### src/rtl/dmem_pkg.sv
// Shared types and helpers for the RV32 data-memory stage (funct3 codes, FSM states, pipeline structs).
// Latency: n/a (types and pure functions only).
// Backpressure: n/a.
package dmem_pkg;

   typedef enum logic [2:0] {
      F3_B  = 3'b000,
      F3_H  = 3'b001,
      F3_W  = 3'b010,
      F3_BU = 3'b100,
      F3_HU = 3'b101
   } funct3_t;

   typedef enum logic [1:0] {
      IDLE,
      REQ,
      RESP
   } lsu_state_t;

   typedef enum logic [1:0] {
      SZ_B,
      SZ_H,
      SZ_W
   } acc_size_t;

   typedef struct packed {
      logic [31:0] pc;
      logic [4:0]  rd;
      logic        reg_write;
      logic        mem_to_reg;
      logic [31:0] alu_output;
   } mem_state_t;

   typedef struct packed {
      logic [31:0] pc;
      logic [4:0]  rd;
      logic        reg_write;
      logic        mem_to_reg;
      logic [31:0] alu_output;
      logic [31:0] final_out;
   } wback_state_t;

   // Access width from funct3; the unused codes (011/110/111) fall back to a word access.
   function automatic acc_size_t size_of(input logic [2:0] funct3);
      case (funct3)
         F3_B, F3_BU: size_of = SZ_B;
         F3_H, F3_HU: size_of = SZ_H;
         default:     size_of = SZ_W;
      endcase
   endfunction

   // Byte enables; half/word ignore the low address bits that would make them misaligned.
   function automatic logic [3:0] be_gen(input logic [2:0] funct3, input logic [1:0] a);
      case (size_of(funct3))
         SZ_B:    be_gen = 4'b0001 << a;
         SZ_H:    be_gen = 4'b0011 << {a[1], 1'b0};
         default: be_gen = 4'b1111;
      endcase
   endfunction

   function automatic logic misaligned(input logic [2:0] funct3, input logic [1:0] a);
      case (size_of(funct3))
         SZ_B:    misaligned = 1'b0;
         SZ_H:    misaligned = a[0];
         default: misaligned = (a != 2'b00);
      endcase
   endfunction

   function automatic wback_state_t wb_pack(input mem_state_t m, input logic reg_write,
                                            input logic [31:0] final_out);
      wback_state_t w;
      w.pc         = m.pc;
      w.rd         = m.rd;
      w.reg_write  = reg_write;
      w.mem_to_reg = m.mem_to_reg;
      w.alu_output = m.alu_output;
      w.final_out  = final_out;
      return w;
   endfunction

endpackage

### src/rtl/dmem_align.sv
// Store lane replication / byte enables and load byte/half extraction with sign or zero extension.
// Latency: purely combinational, 0 cycles.
// Backpressure: none; the caller decides when the outputs are used.
module dmem_align
   import dmem_pkg::*;
(
   input  logic [2:0]  st_funct3,
   input  logic [1:0]  st_addr,
   input  logic [31:0] st_data,
   output logic [3:0]  st_be,
   output logic [31:0] st_lanes,
   input  logic [2:0]  ld_funct3,
   input  logic [1:0]  ld_addr,
   input  logic [31:0] ld_rdata,
   output logic [31:0] ld_data
);

   logic [7:0]  ld_byte;
   logic [15:0] ld_half;

   // Store side: replicate the byte/half into every lane so the enables alone select the target.
   always_comb begin
      st_be = be_gen(st_funct3, st_addr);
      case (size_of(st_funct3))
         SZ_B:    st_lanes = {4{st_data[7:0]}};
         SZ_H:    st_lanes = {2{st_data[15:0]}};
         default: st_lanes = st_data;
      endcase
   end

   // Load side: pick the addressed lane then extend; unused codes read as a full word.
   always_comb begin
      ld_byte = ld_rdata[{ld_addr, 3'b000} +: 8];
      ld_half = ld_addr[1] ? ld_rdata[31:16] : ld_rdata[15:0];
      case (ld_funct3)
         F3_B:    ld_data = {{24{ld_byte[7]}}, ld_byte};
         F3_H:    ld_data = {{16{ld_half[15]}}, ld_half};
         F3_BU:   ld_data = {24'h0, ld_byte};
         F3_HU:   ld_data = {16'h0, ld_half};
         default: ld_data = ld_rdata;
      endcase
   end

endmodule

### src/rtl/dmem_lsu.sv
// RV32 MEM stage: drives a req/gnt/rvalid word memory, registers MEM->WB, watchdog aborts hung accesses.
// Latency: store completes in the gnt cycle, load in the rvalid cycle; WB register updates on the next edge.
// Backpressure: o_stall holds IF..MEM until completion; DMEM_MISALIGN_TRAP_EN adds o_misalign trapping.
module dmem_lsu
   import dmem_pkg::*;
#(
   parameter int DEPTH       = 2048,
   parameter int WADDR_WIDTH = $clog2(DEPTH),
   parameter int TIMEOUT     = 16
) (
   input  logic                   i_clk,
   input  logic                   i_reset,
   input  mem_state_t             i_mem_state,
   input  logic                   i_req_valid,
   input  logic                   i_we,
   input  logic [2:0]             i_funct3,
   input  logic [31:0]            i_addr,
   input  logic [31:0]            i_wdata,
   output logic                   o_stall,
   output wback_state_t           o_wback_state,
   output logic                   o_mem_req,
   output logic                   o_mem_we,
   output logic [WADDR_WIDTH-1:0] o_mem_addr,
   output logic [3:0]             o_mem_be,
   output logic [31:0]            o_mem_wdata,
   input  logic                   i_mem_gnt,
   input  logic                   i_mem_rvalid,
   input  logic [31:0]            i_mem_rdata,
   output logic                   o_bus_err
`ifdef DMEM_MISALIGN_TRAP_EN
   ,
   output logic                   o_misalign
`endif
);

   localparam int CW = $clog2(TIMEOUT + 1);

   lsu_state_t     state;
   logic [CW-1:0]  wd_cnt;
   mem_state_t     lat_state;
   logic           lat_we;
   logic [2:0]     lat_funct3;
   logic [1:0]     lat_addr_lo;

   logic           abort;
   logic           done_ok;
   logic           trap;
   logic [3:0]     st_be;
   logic [31:0]    st_lanes;
   logic [31:0]    ld_data;

   // Address bits above the memory window do not reach the memory port.
   logic           addr_hi_unused;
   assign addr_hi_unused = ^i_addr[31:WADDR_WIDTH+2];

   dmem_align u_align (
      .st_funct3 (i_funct3),
      .st_addr   (i_addr[1:0]),
      .st_data   (i_wdata),
      .st_be     (st_be),
      .st_lanes  (st_lanes),
      .ld_funct3 (lat_funct3),
      .ld_addr   (lat_addr_lo),
      .ld_rdata  (i_mem_rdata),
      .ld_data   (ld_data)
   );

   // Completion/abort decode and the combinational stall; the watchdog wins over a same-cycle response.
   always_comb begin
      abort   = (state != IDLE) && (wd_cnt == CW'(TIMEOUT));
      done_ok = 1'b0;
      if (!abort) begin
         case (state)
            REQ:     done_ok = i_mem_gnt && (lat_we || i_mem_rvalid);
            RESP:    done_ok = i_mem_rvalid;
            default: done_ok = 1'b0;
         endcase
      end
`ifdef DMEM_MISALIGN_TRAP_EN
      trap = (state == IDLE) && i_req_valid && misaligned(i_funct3, i_addr[1:0]);
`else
      trap = 1'b0;
`endif
      if (state == IDLE) o_stall = i_req_valid && !trap;
      else               o_stall = !(done_ok || abort);
   end

   // Access FSM, memory port registers, watchdog and the MEM/WB register.
   always_ff @(posedge i_clk or posedge i_reset) begin
      if (i_reset) begin
         state         <= IDLE;
         wd_cnt        <= '0;
         lat_state     <= '0;
         lat_we        <= 1'b0;
         lat_funct3    <= '0;
         lat_addr_lo   <= '0;
         o_wback_state <= '0;
         o_mem_req     <= 1'b0;
         o_mem_we      <= 1'b0;
         o_mem_addr    <= '0;
         o_mem_be      <= '0;
         o_mem_wdata   <= '0;
         o_bus_err     <= 1'b0;
`ifdef DMEM_MISALIGN_TRAP_EN
         o_misalign    <= 1'b0;
`endif
      end else begin
         o_bus_err <= abort;
`ifdef DMEM_MISALIGN_TRAP_EN
         o_misalign <= trap;
`endif
         if (abort)
            o_wback_state <= wb_pack(lat_state, 1'b0, lat_state.alu_output);
         else if (done_ok)
            o_wback_state <= wb_pack(lat_state, lat_state.reg_write,
                                     lat_we ? lat_state.alu_output : ld_data);
         else if (o_stall)
            o_wback_state <= '0;
         else
            o_wback_state <= wb_pack(i_mem_state, i_mem_state.reg_write && !trap,
                                     i_mem_state.alu_output);

         case (state)
            IDLE: begin
               if (i_req_valid && !trap) begin
                  state       <= REQ;
                  wd_cnt      <= '0;
                  lat_state   <= i_mem_state;
                  lat_we      <= i_we;
                  lat_funct3  <= i_funct3;
                  lat_addr_lo <= i_addr[1:0];
                  o_mem_req   <= 1'b1;
                  o_mem_we    <= i_we;
                  o_mem_addr  <= i_addr[WADDR_WIDTH+1:2];
                  o_mem_be    <= i_we ? st_be : 4'b0000;
                  o_mem_wdata <= i_we ? st_lanes : 32'h0;
               end
            end
            REQ: begin
               if (abort || done_ok) begin
                  state     <= IDLE;
                  wd_cnt    <= '0;
                  o_mem_req <= 1'b0;
                  o_mem_we  <= 1'b0;
               end else begin
                  wd_cnt <= wd_cnt + 1'b1;
                  if (i_mem_gnt) begin
                     state     <= RESP;
                     o_mem_req <= 1'b0;
                     o_mem_we  <= 1'b0;
                  end
               end
            end
            RESP: begin
               if (abort || done_ok) begin
                  state  <= IDLE;
                  wd_cnt <= '0;
               end else begin
                  wd_cnt <= wd_cnt + 1'b1;
               end
            end
            default: state <= IDLE;
         endcase
      end
   end

endmodule

### config.mk
export PLATFORM = asap7
export DESIGN_NAME = dmem_lsu
export DESIGN_NICKNAME = d
export VERILOG_FILES = /design/src/rtl/dmem_pkg.sv /design/src/rtl/dmem_align.sv /design/src/rtl/dmem_lsu.sv
export SDC_FILE = /design/constraint.sdc
export NUM_CORES = 1
export LEC_CHECK = 0
export ABC_CLOCK_PERIOD_IN_PS = 1670
export BUFFER_PORTS_ARGS = -buffer_cell BUFx2_ASAP7_75t_R
export CAP_MARGIN = 40
export CORE_UTILIZATION = 50
export CORNER = WC
export CTS_CLUSTER_DIAMETER = 30
export DETAILED_ROUTE_END_ITERATION = 6
export MAX_ROUTING_LAYER = M5
export PLACE_DENSITY = 0.73
export SLEW_MARGIN = 20
export SYNTH_ARGS = -nofsm -noshare
export SYNTH_HDL_FRONTEND = slang
export SYNTH_SLANG_ARGS = --single-unit
### constraint.sdc
# times in ps, capacitances in fF
create_clock -name i_clk -period 1670 [get_ports i_clk]
set_input_delay 334 -clock i_clk [delete_from_list [all_inputs] [get_ports i_clk]]
set_output_delay 334 -clock i_clk [all_outputs]
set_load 5 [all_outputs]
* Yosys cells after proc, flatten, opt, wreduce, memory -nomap -nowiden
Cells that the tools add are included.
** Word-level totals
- Register bits :: 237
- Bits of input ports :: 176
- Output and inout bits :: 154
- Word-level logic and storage cells :: 86
** Cells by class
- Add/subtract/negate cells :: 1
- Equality and inequality tests :: 13
- Shifts and indexed selects :: 3
- Mux-type cells :: 28
- Reduce and logical (&&, ||, !) cells :: 19
** Operators with widths (number)
- 103-bit 2-to-1 mux :: 3
- 32-bit one-hot mux with 4 select lines :: 1
- 32-bit 2-to-1 mux :: 2
- 32-bit one-hot mux with 2 select lines :: 1
- 32-bit by 6-bit variable part select with 8-bit output :: 1
- 16-bit 2-to-1 mux :: 1
- 3-bit equality test, second input constant :: 4
- 5-bit 2-to-1 mux :: 2
- 5-bit one-hot mux with 2 select lines :: 1
- 2-bit 2-to-1 mux :: 4
- 4-bit one-hot mux with 2 select lines :: 1
- 3-bit by 1-bit equality test with 1-bit output, second input constant :: 2
- 3-bit zero test :: 2
- 1-bit 2-to-1 mux :: 6
- 1-bit one-hot mux with 2 select lines :: 3
- 2-bit one-hot mux with 3 select lines :: 1
- 3-bit AND reduction :: 2
- 2-bit nonzero test :: 3
- 2-bit OR reduction :: 3
- 5-bit by 1-bit adder with 5-bit output, second input constant :: 1
- 5-bit equality test, second input constant :: 1
- 2-bit by 1-bit equality test with 1-bit output, second input constant :: 2
- 2-bit zero test :: 2
- 4-bit 2-to-1 mux :: 1
- 10 further kinds :: 14

* Longest topological paths before layout
Gate-level depths: netlist of run 1.
- Word-level depth :: 10
- Gate-level depth with buffers :: 9
- Mapped depth without buffers :: 6

* By module
A second synthesis of run 1 with hierarchy kept.
** Unflattened totals
- Cell total of the unflattened synthesis :: 1156
- Area, all modules :: 167.860 um^2
** Modules (own cells, without submodules)
- dmem_lsu :: times used 1, cells an instance 972, area each 149.868 um^2, sequential area each 89.842 um^2
- dmem_align :: times used 1, cells an instance 184, area each 17.992 um^2, sequential area each 0.000 um^2

* Worst setup path before layout of run 1
No wires, ideal clock.
- Path type :: input-to-output
- From :: input i_req_valid
- To :: output o_stall
- Arrival :: 551.9 ps
- Required time :: 1336.0 ps
- Path slack :: 784.1 ps
- Stages on the path :: 4
- Path buffers :: 2
- Path through :: AND3x1 > BUFx2 > BUFx2 > AO21x1
** On the way
- Cells in the longest elaborated chain, start to end :: 1
** Ends and longest elaborated chain
- start, declared :: line dmem_lsu.sv:14 : input logic i_req_valid,
- 1-bit 2-to-1 mux :: line dmem_lsu.sv:84 : if (state == IDLE) o_stall = i_req_valid && !trap;
- end, declared :: line dmem_lsu.sv:19 : output logic o_stall,
No other way between the ends.

* Worst setup path after layout of run 1
- From :: register state[0]
- To :: output o_stall
** On the way
- Cells in the longest elaborated chain, start to end :: 6
- Elaborated cells on any way between the ends :: 10
- Classes of those cells :: eq/ne: 2; mux: 3; reduce/logical: 5
** Ends and longest elaborated chain
- start, declared :: line dmem_lsu.sv:38 : lsu_state_t state;
- start signal, assigned :: line dmem_lsu.sv:91 : state <= IDLE;
- start signal, assigned :: line dmem_lsu.sv:126 : state <= REQ;
- start signal, assigned :: line dmem_lsu.sv:141 : state <= IDLE;
- 2-bit equality test, or another cell as far along :: line dmem_lsu.sv:73 : case (state)
- 1-bit one-hot mux with 2 select lines / 1-bit logical AND (equally long branches) :: line dmem_lsu.sv:73, dmem_lsu.sv:70
- 1-bit 2-to-1 mux :: line dmem_lsu.sv:72 : if (!abort) begin
- 1-bit logical OR :: line dmem_lsu.sv:85 : else o_stall = !(done_ok || abort);
- 1-bit zero test :: line dmem_lsu.sv:85
- 1-bit 2-to-1 mux * :: line dmem_lsu.sv:84
Mark *: on every way between the ends. The rest lies on a longest branch, timed or not.

==> results of run 1 <==
-- area by class of cell --
| cell class | instances | area, um^2 | area share (%) |
|---|---|---|---|
| inverters | 257 | 11.4 | 5.35 |
| clock inverters | 2 | 0.160 | 0.0754 |
| well taps | 138 | 4.02 | 1.89 |
| tie cells | 237 | 10.4 | 4.88 |
| flip-flops and latches | 237 | 89.8 | 42.3 |
| multi-input cells | 611 | 63.8 | 30.0 |
| clock buffers | 45 | 7.00 | 3.29 |
| repair buffers | 333 | 26.0 | 12.2 |
-- cells in the mapped netlist, types with 2 or more instances --
| cell | instances |
|---|---|
| AND2x2 | 31 |
| AND3x1 | 36 |
| AND4x1 | 2 |
| AND5x1 | 3 |
| AO211x2 | 5 |
| AO21x1 | 90 |
| AO221x1 | 8 |
| AO22x1 | 8 |
| AO32x1 | 93 |
| AOI22x1 | 3 |
| BUFx2 | 145 |
| BUFx3 | 7 |
| BUFx6f | 5 |
| DFFASRHQNx1 | 237 |
| INVx1 | 256 |
| NAND2x1 | 37 |
| NOR2x1 | 4 |
| OA211x2 | 21 |
| OA21x2 | 109 |
| OA222x2 | 7 |
| OA22x2 | 20 |
| OAI21x1 | 11 |
| OAI22x1 | 15 |
| OR2x2 | 97 |
| OR3x1 | 2 |
| OR5x1 | 2 |
| XNOR2x2 | 2 |
-- registers in the layout (all words and copies together) (netlist names) --
signal,flops
lat_we,1
o_mem_addr,11
wd_cnt,5
o_bus_err,1
o_wback_state,103
lat_addr_lo,2
o_mem_req,1
lat_funct3,3
lat_state,71
o_mem_be,4
state,2
o_mem_we,1
o_mem_wdata,32
-- worst min path at each step --
stage                     depth (start not counted)     endpoint        start
final                                             1  o_mem_be[0]  o_mem_be[0]
after global placement                            1    o_mem_req    o_mem_req
after global routing                              1  o_mem_be[0]  o_mem_be[0]
after CTS                                         1  o_mem_be[0]  o_mem_be[0]
after detailed placement                          1  o_mem_be[0]  o_mem_be[0]
after floorplan                                   1  o_mem_be[0]  o_mem_be[0]
-- metrics by stage --
stage	hold slack [ps]	std cells	utilization, %
global route	88.4	1860	60.9
global placement	84.0	1805	58.2
detailed placement	83.4	1805	58.2
CTS	84.8	1852	60.3
floorplan	79.1	1500	-
finish	84.7	1860	60.9
-- logic make-up (layout without fill, tap and decap cells) --
kind of cell	count (synthesis)	after routing
buffers and inverters	415	637
and+or+nand+nor	216	216
AOI/OAI and AO/OA	393	393
other	1	237
DFF	237	237
xor gates and xnor gates	2	2
-- routing by layer --
metal,wire length [um],vias up,track usage (%)
M5,257,0,4.20
M4,621,241,4.25
M1,-,4788,-
M6,0,0,-
M7,0,-,-
M2,1420,7235,26.6
M3,1960,1142,22.0
-- where the power goes --
group          switching (mW)  internal [mW]  total (mW)
Sequential             0.0254          0.220       0.246
Combinational           0.216          0.162       0.380
Clock                  0.0452         0.0621       0.107
Total                   0.287          0.444       0.733
==> qor.yml, run 1 <==
outcome:
  outcome: "finished, final reports clean"
clock_tree:
  clk_latency_ps: 148
  cts_setup_buffers: 0
  clk_path_buf_depth: 3
  clk_pin_slew_ps: 23
  cts_tree: "built"
  clkSinkCount: 237
  hold_buffers: 0
  cts_buffers: 29
  cts_max_level: 1
  root_buffer: "BUFx4"
  cts_resized: 0
timing:
  tns_ps: 0
  period_share_pct: 61.9
  min_period_ps: 1033
  setup_ws_ps: 637
  report.final.slew_viol_count: 0
  hold_viol_final: 0
  grt_setup_unrepaired: "false"
  slew_headroom_pct: 28.8
  fin_worst_skew_ps: 14.7
  setup_violations: 0
  timing.fmax_mhz: 968
  worst_pin_slew_ps: 228
layout:
  nFillCells: 1890
  n_antenna_cell: 0
  area_growth_pct: 20.1
  final_cell_mix: "BUFx2 (327), INVx1 (254), DFFASRHQNx1 (237), TIEHIx1 (237), OA21x2 (109)"
  final_common_cell: "BUFx2"
  design_area_um2: 213
  fin_nets: 1882
  drive_gt1_share_pct: 39.4
synthesis:
  synthFlopType: "DFFASRHQNx1"
  synth-adder-area-share_pct: 0
  ys_warn_count: 1
  synthXorXnorAreaFrac_pct: 0.181
  post_synth.cell_area_avg_um2: 0.140
  synth_cell_type_count: 35
  syn_area_um2: 177
  seq_area_frac_synth_pct: 50.7
  yosysTopAreaCellShare_pct: 50.7
  synth_comb_area_leader: "compound AO/OA/AOI/OAI gates"
  synth-seq-cells: 237
  yosys-top-cells-area: "DFFASRHQNx1 (51%), INVx1 (6.3%), OA21x2 (6.3%), AO32x1 (6.1%), BUFx2 (6.0%)"
  synthSimpleGateAreaFrac_pct: 10.9
  synthCells: 1264
  synth_compound_area_share_pct: 25.0
  synth-async-reset-ratio_pct: 100
  yosysTopAreaCell: "DFFASRHQNx1"
worst_setup_path:
  r2r_slack_ps: 976
  r2r-end: "o_wback_state[75]"
  crit_slowest_cell: "DFFASRHQNx1"
  endpoint_kind: "output port"
  cp_cell_sequence: "AND2x4 > OR5x1 > INVx5 > AOI211x1 > BUFx2 > AO21x1 > BUFx2"
  cp_top_family: "buffers and inverters"
  crit_buf_inv: 3
  cp_max_fo: 27
  startpoint_type: "flop"
  cp_data_required_time_ps: 1336
  cp.depth: 7
  r2r-start: "lat_we"
  cpPeakStageDelay_ps: 139
  crit_type: "reg2out"
  startpoint: "state[0]"
  cp.arrival_ps: 699
  cp-endpoint: "o_stall"
  cp_common_cell: "BUFx2"
  worstRegToRegCells: 7
route:
  ant_nets: 0
  drtPass1Iterations: 4
  drc: 0
  wl_per_cell_um: 2.29
  drt_wl_total_um: 4260
  drt-initial-drc-count: 461
  vias: 13400
  via_per_inst: 7.21
floorplanning:
  start_util_pct: 50.7
  ioPinCount: 330
  die_h_um: 20.8
  die-width_um: 20.8
  die_area_um2: 433
  core-area_um2: 349
  num_rows: 69
hold_path:
  hold_path.class: "reg2reg"
grt:
  grt_start_max_net_pins: 104
  globalRouteTotalUtil_pct: 15.0
  grt_pass1_wl_um: 6450
  grt_pass1_vias: 12100
  grt.overflow.total: 0
power:
  p_leak_nw: 1990
  irDropWorstVdd_mv: 0.997
  power_density_nw_per_um2: 3450
  power_mw: 0.733
run:
  cap_violations: 0
placement:
  hpwlAfterDp_um: 2910
  placedInstanceArea_um2: 203
  port_buffers: 310
  dp_slack_ps: 729
  finalWeightedCongestion: 0.643
Note: power is estimated with default switching activity, not from simulation.
==> run 2, diff against run 1 <==
--- a/config.mk
+++ b/config.mk
@@ -5,7 +5,8 @@
 export SDC_FILE = /design/constraint.sdc
 export NUM_CORES = 1
 export LEC_CHECK = 0
-export ABC_CLOCK_PERIOD_IN_PS = 1670
+export ABC_AREA = 1
+export ABC_CLOCK_PERIOD_IN_PS = 1060
 export BUFFER_PORTS_ARGS = -buffer_cell BUFx2_ASAP7_75t_R
 export CAP_MARGIN = 40
 export CORE_UTILIZATION = 50
==> constraint.sdc (replaced) <==
# times in ps, capacitances in fF
create_clock -name i_clk -period 1060 [get_ports i_clk]
set_input_delay 212 -clock i_clk [delete_from_list [all_inputs] [get_ports i_clk]]
set_output_delay 212 -clock i_clk [all_outputs]
set_load 5 [all_outputs]
==> qor.yml, run 2 <==
floorplanning:
  ioPinCount: 330  # unchanged
  die_area_um2: 438  # +1.1%
  die-width_um: 20.9  # +0.53%
  core-area_um2: 352  # +0.86%
  start_util_pct: 50.9  # +0.15 points
  num_rows: 69  # unchanged
  die_h_um: 20.9  # +0.53%
synthesis:
  seq_area_frac_synth_pct: 50.2  # -0.59 points
  post_synth.cell_area_avg_um2: 0.143  # +1.8%
  synth_cell_type_count: 29  # -17%
  syn_area_um2: 179  # +1.2%
  synth-seq-cells: 237  # unchanged
  yosysTopAreaCell: "DFFASRHQNx1"
  synthCells: 1256  # -0.63%
  synth_common_cells: "DFFASRHQNx1 (237), INVx1 (209), AO21x1 (196)"
  yosysMostFrequentCell: "DFFASRHQNx1"
  synthFlopType: "DFFASRHQNx1"
  yosys-top-cells-area: "DFFASRHQNx1 (50%), AO21x1 (9.6%), NOR2x1 (8.9%), OAI21x1 (6.1%), INVx1 (5.1%)"
  synth-async-reset-ratio_pct: 100  # unchanged
  yosysTopAreaCellShare_pct: 50.2  # -0.59 points
  ys_warn_count: 1  # unchanged
layout:
  n_antenna_cell: 0  # unchanged
  final_cell_mix: "BUFx2 (327), DFFASRHQNx1 (237), TIEHIx1 (237), INVx1 (207), AO21x1 (196)"
  fin_nets: 1951  # +3.7%
  largest_reg_flops: 103  # unchanged
  largestRegisters: "o_wback_state x103, lat_state x71, o_mem_wdata x32"
  nFillCells: 1952  # +3.3%
  drive_gt1_share_pct: 25.3  # -14 points
  area_growth_pct: 21.9
  multi_input_area_um2: 73.4  # +15%
  final_common_cell: "BUFx2"
  register_area_um2: 89.8  # unchanged
  top_register: "o_wback_state"
timing:
  fin_worst_skew_ps: 15.7  # +0.996 ps
  timing.fmax_mhz: 1100
  tns_ps: 0  # unchanged
  worst_pin_slew_ps: 297  # +68.9 ps
  slew_headroom_pct: 7.28  # -22 points
  period_share_pct: 86.1
  setup_violations: 0  # unchanged
  hold_ws_ps: 84.7  # +0.0491 ps
  min_period_ps: 913
  report.final.slew_viol_count: 0  # unchanged
  hold_viol_final: 0  # unchanged
  grt_setup_unrepaired: "false"
placement:
  finalWeightedCongestion: 0.640  # -0.58%
  port_buffers: 310  # unchanged
  hpwlAfterDp_um: 2850  # -2.0%
run:
  cap_violations: 0  # unchanged
route:
  drt_wl_total_um: 3950  # -7.2%
  ant_nets: 0  # unchanged
  wl_per_cell_um: 2.05  # -10%
  via_per_inst: 6.56  # -9.0%
  vias: 12600  # -5.7%
  drc: 0  # unchanged
  drt-initial-drc-count: 330  # -28%
  drtPass1Iterations: 6  # +2
worst_setup_path:
  cp.arrival_ps: 701  # +2 ps
  crit_slowest_cell: "DFFASRHQNx1"
  cp_cell_sequence: "INVx3 > NOR2x1 > OAI21x1 > NOR2x2 > AO21x1 > BUFx2"
  crit_type: "reg2out"
  startpoint_type: "flop"
  cp_data_required_time_ps: 848  # -488 ps
  endpoint_kind: "output port"
  cp_max_fo: 24  # -11%
  cpPeakStageDelay_ps: 174  # +36 ps
power:
  irDropWorstVdd_mv: 1.50  # +50%
  power_density_nw_per_um2: 5120  # +49%
  p_leak_nw: 2010  # +1.2%
clock_tree:
  hold_buffers: 0  # unchanged
  clk_pin_slew_ps: 23  # about the same
  clk_path_buf_depth: 3  # unchanged
  cts_setup_buffers: 0  # unchanged
  cts_max_level: 1  # unchanged
  clk_latency_ps: 150  # +3 ps
  root_buffer: "BUFx4"
  cts_resized: 0  # unchanged
  cts_tree: "built"
  clkSinkCount: 237  # unchanged
  cts_buffers: 29  # unchanged
grt:
  globalRouteTotalUtil_pct: 14.1  # -0.88 points
  grt.overflow.total: 0  # unchanged
  grt_pass1_wl_um: 6160  # -4.5%
  grt_pass1_vias: 12000  # -0.93%
  grt_start_max_net_pins: 95  # -8.7%
hold_path:
  hold_path.class: "reg2reg"
outcome:
  outcome: "finished, final reports clean"
[run 2: cell types whose count changed after synthesis, moves of 30 or more]
cell,delta
OR2x2,-84
NOR2x1,+178
NAND2x1,+30
AO32x1,-93
INVx1,-47
OA21x2,-77
AO21x1,+106
OAI21x1,+83
BUFx2,-88
[run 2: layer usage]
metal  wire [um]  vias to the layer above  track usage, %
M7             0                        -               -
M6             0                        0               -
M5           210                        0            3.42
M4           507                      200            4.34
M3          1860                      853            21.5
M2          1380                     6828            24.2
M1             -                     4765               -
[run 2: where the power goes]
group / internal [mW] / leakage, nW / switching [mW] / total (mW)
Combinational: 0.218 / 1380 / 0.343 / 0.562
Clock: 0.0917 / 122 / 0.0703 / 0.162
Sequential: 0.323 / 514 / 0.0707 / 0.394
[run 2: path summary, 6_finish.rpt]
kind                                    start                 to  slack [ps]  cells past startpoint
min in group asynchronous             i_reset  o_wback_state[85]          99                      2
worst min register to register  lat_state[29]  o_wback_state[61]          85                      1
max in group asynchronous             i_reset  o_wback_state[35]         692                      3
worst max-delay path                   lat_we            o_stall         147                      6
worst min-delay path            lat_state[29]  o_wback_state[61]          85                      1
worst max register to register         lat_we           state[1]         334                      7
[run 2: final cells by class]
class | count | share of cell area, %
tap | 138 | 1.84
inverter | 214 | 4.37
multi-input combinational | 729 | 33.6
sequential | 237 | 41.2
clock buffer | 45 | 3.05
timing repair buffer | 327 | 11.2
tie | 237 | 4.75
clock inverter | 1 | 0.0334
[run 2: per-stage QoR]
stage                     total power, mW  instance area, um^2  setup WS [ps]  instances  utilization (%)
after floorplan                     0.848                  189            287       1492                -
after global placement              0.952                  211            305       1880             60.0
after detailed placement            0.958                  211            301       1880             60.0
after CTS                            1.12                  218            142       1926             61.9
after global routing                 1.16                  218            114       1928             62.0
final                                1.12                  218            147       1928             62.0
[run 2: kinds of logic after synthesis]
logic type	share of synthesized area (%)
flip-flops	50.2
AND/OR/NAND/NOR	19.3
other	0.0244
buffers and inverters	8.84
AO/OA/AOI/OAI	21.4
XOR/XNOR	0.358
[run 2: critical path: cells and delay by family, from the launching register on]
kind | cells | cell delay (ps)
flops | 1 | 174
buf+inv | 2 | 163
simple gates | 2 | 114
compound gates | 2 | 97
==> run 3, diff against run 2 <==
--- a/config.mk
+++ b/config.mk
@@ -7,7 +7,7 @@
 export LEC_CHECK = 0
 export ABC_AREA = 1
 export ABC_CLOCK_PERIOD_IN_PS = 1060
-export BUFFER_PORTS_ARGS = -buffer_cell BUFx2_ASAP7_75t_R
+export BUFFER_PORTS_ARGS = -buffer_cell BUFx4_ASAP7_75t_R
 export CAP_MARGIN = 40
 export CORE_UTILIZATION = 50
 export CORNER = WC
==> qor.yml, run 3 (same netlist as run 2, synthesis figures left out) <==
layout:
  design_area_um2: 230  # +5.4%
  register_area_um2: 89.8  # unchanged
  final_cell_mix: "BUFx4 (313), DFFASRHQNx1 (237), TIEHIx1 (237), INVx1 (207), AO21x1 (196)"
  largest_reg_flops: 103  # unchanged
  largestRegisters: "o_wback_state x103, lat_state x71, o_mem_wdata x32"
  final_core_util_pct: 65.4  # +3.4 points
  area_growth_pct: 28.5
  top_register: "o_wback_state"
  nFillCells: 1953  # +0.051%
  drive_gt1_share_pct: 25.8  # +0.50 points
  multi_input_area_um2: 73.4  # unchanged
  final_common_cell: "BUFx4"
  n_antenna_cell: 0  # unchanged
  fin_nets: 1957  # +0.31%
  instances_no_fill: 1940  # +0.62%
timing:
  worst_pin_slew_ps: 245  # -51.9 ps
  min_period_ps: 984  # +70.8 ps
  period_share_pct: 92.8  # +6.7 points
  hold_viol_final: 0  # unchanged
  setup_violations: 0  # unchanged
  tns_ps: 0  # unchanged
  timing.fmax_mhz: 1020  # -7.2%
  fin_worst_skew_ps: 13.0  # -2.62 ps
  report.final.slew_viol_count: 0  # unchanged
  grt_setup_unrepaired: "false"
  slew_headroom_pct: 23.5  # +16 points
floorplanning:
  die_h_um: 20.9  # unchanged
  die_area_um2: 438  # unchanged
  num_rows: 69  # unchanged
  start_util_pct: 50.9  # unchanged
  core-area_um2: 352  # unchanged
  ioPinCount: 330  # unchanged
  die-width_um: 20.9  # unchanged
grt:
  globalRouteTotalUtil_pct: 14.3  # +0.19 points
  grt.overflow.total: 0  # unchanged
  grt_use_m4_pct: 4.62  # +0.28 points
  grt_pass1_wl_um: 6200  # +0.68%
  grt_use_m2_pct: 25.1  # +0.97 points
  busiest_layer: "M2"
  grt_start_max_net_pins: 91  # -4.2%
  use_m3_pct: 21.0  # -0.54 points
  grt_pass1_vias: 11900  # -0.97%
power:
  pwr-share-seq_pct: 33.3  # -2.0 points
  clkPwrFrac_pct: 15.2  # +0.7 points
  pwr-share-comb_pct: 51.6  # +1.4 points
  power_mw: 1.18  # +5.7%
  p_leak_nw: 2390  # +19%
  internal-power_mw: 0.693  # +9.6%
  power.net_switching_mw: 0.487  # +0.61%
  irDropWorstVdd_mv: 1.79  # +19%
  p_sw_share_pct: 41.1  # -2.1 points
  power_density_nw_per_um2: 5140  # +0.27%
placement:
  hpwlAfterDp_um: 2900  # +1.4%
  placedInstanceArea_um2: 220  # +4.3%
  finalWeightedCongestion: 0.625  # -2.3%
  port_buffers: 310  # unchanged
  dp.cells: 1879  # -0.053%
clock_tree:
  clk_latency_ps: 152  # about the same
  cts_setup_buffers: 0  # unchanged
  clkSinkCount: 237  # unchanged
  cts_tree: "built"
  cts_resized: 0  # unchanged
  clk_path_buf_depth: 3  # unchanged
  hold_buffers: 0  # unchanged
  clk_pin_slew_ps: 25  # about the same
  root_buffer: "BUFx4"
  cts_max_level: 1  # unchanged
  cts_buffers: 30  # +3.4%
route:
  drt-initial-drc-count: 262  # -21%
  wl_per_cell_um: 2.05  # +0.11%
  drc: 0  # unchanged
  drtPass1Iterations: 4  # -2
  vias: 12700  # +0.28%
  drt_wl_total_um: 3980  # +0.73%
  ant_nets: 0  # unchanged
  via_per_inst: 6.54  # -0.34%
worst_setup_path:
  cpPeakStageDelay_ps: 174  # about the same
  cp_data_required_time_ps: 848  # about the same
  crit_slowest_cell: "DFFASRHQNx1"
  endpoint_kind: "output port"
  crit_type: "reg2out"
  cp.arrival_ps: 772  # +71 ps
  cp_max_fo: 15  # -38%
  startpoint_type: "flop"
  cp_cell_sequence: "INVx3 > NOR2x1 > OAI21x1 > NOR2x2 > AO21x1 > BUFx4"
outcome:
  outcome: "finished, final reports clean"
run:
  cap_violations: 0  # unchanged
hold_path:
  hold_path.class: "in2async"
==> run 3: final cells by class <==
cell class / instances / share of cell area, %
clock buffers: 52 / 3.36
tie cells: 237 / 4.50
flip-flops and latches: 237 / 39.0
repair buffers: 332 / 15.3
inverters: 214 / 4.15
well taps: 138 / 1.75
multi-input cells: 729 / 31.9
clock inverters: 1 / 0.0317
==> run 3: final timing paths <==
| check | cells past startpoint | to | startpoint | slack, ps |
|---|---|---|---|---|
| min reg2reg | 1 | o_mem_req | o_mem_req | 86 |
| min | 2 | o_wback_state[81] | i_reset | 83 |
| min in group i_clk | 1 | o_mem_req | o_mem_req | 86 |
| max | 6 | o_stall | lat_we | 76 |
| max reg2reg | 7 | o_wback_state[67] | lat_we | 292 |
| max in group asynchronous | 5 | lat_state[7] | i_reset | 695 |
==> run 3: power groups by stage <==
stage                     clock [mW]  sequential (mW)  combinational (mW)
final                          0.179            0.393               0.610
after global routing           0.189            0.400               0.638
after CTS                      0.182            0.394               0.604
after detailed placement           0            0.397               0.602
after global placement             0            0.395               0.598
after floorplan                    0            0.384               0.464
==> run 3: metal layers <==
metal	wire length [um]	up-vias
M1	-	4783
M2	1420	6835
M3	1840	850
M4	503	213
M5	218	0
M6	0	0
M7	0	-
==> run 3: metrics by stage <==
stage	setup slack [ps]	hold WS (ps)
floorplan	287	79.2
global placement	239	83.1
detailed placement	235	84.1
CTS	70.5	85.6
global route	46.4	67.9
finish	76.5	83.1
==> run 3: worst max-delay path: cells and delay by family (launching register included) <==
kind / cells / cell delay (ps)
AO/OA/AOI/OAI: 2 / 164
buffers and inverters: 2 / 127
flip-flops: 1 / 174
AND/OR/NAND/NOR: 2 / 147
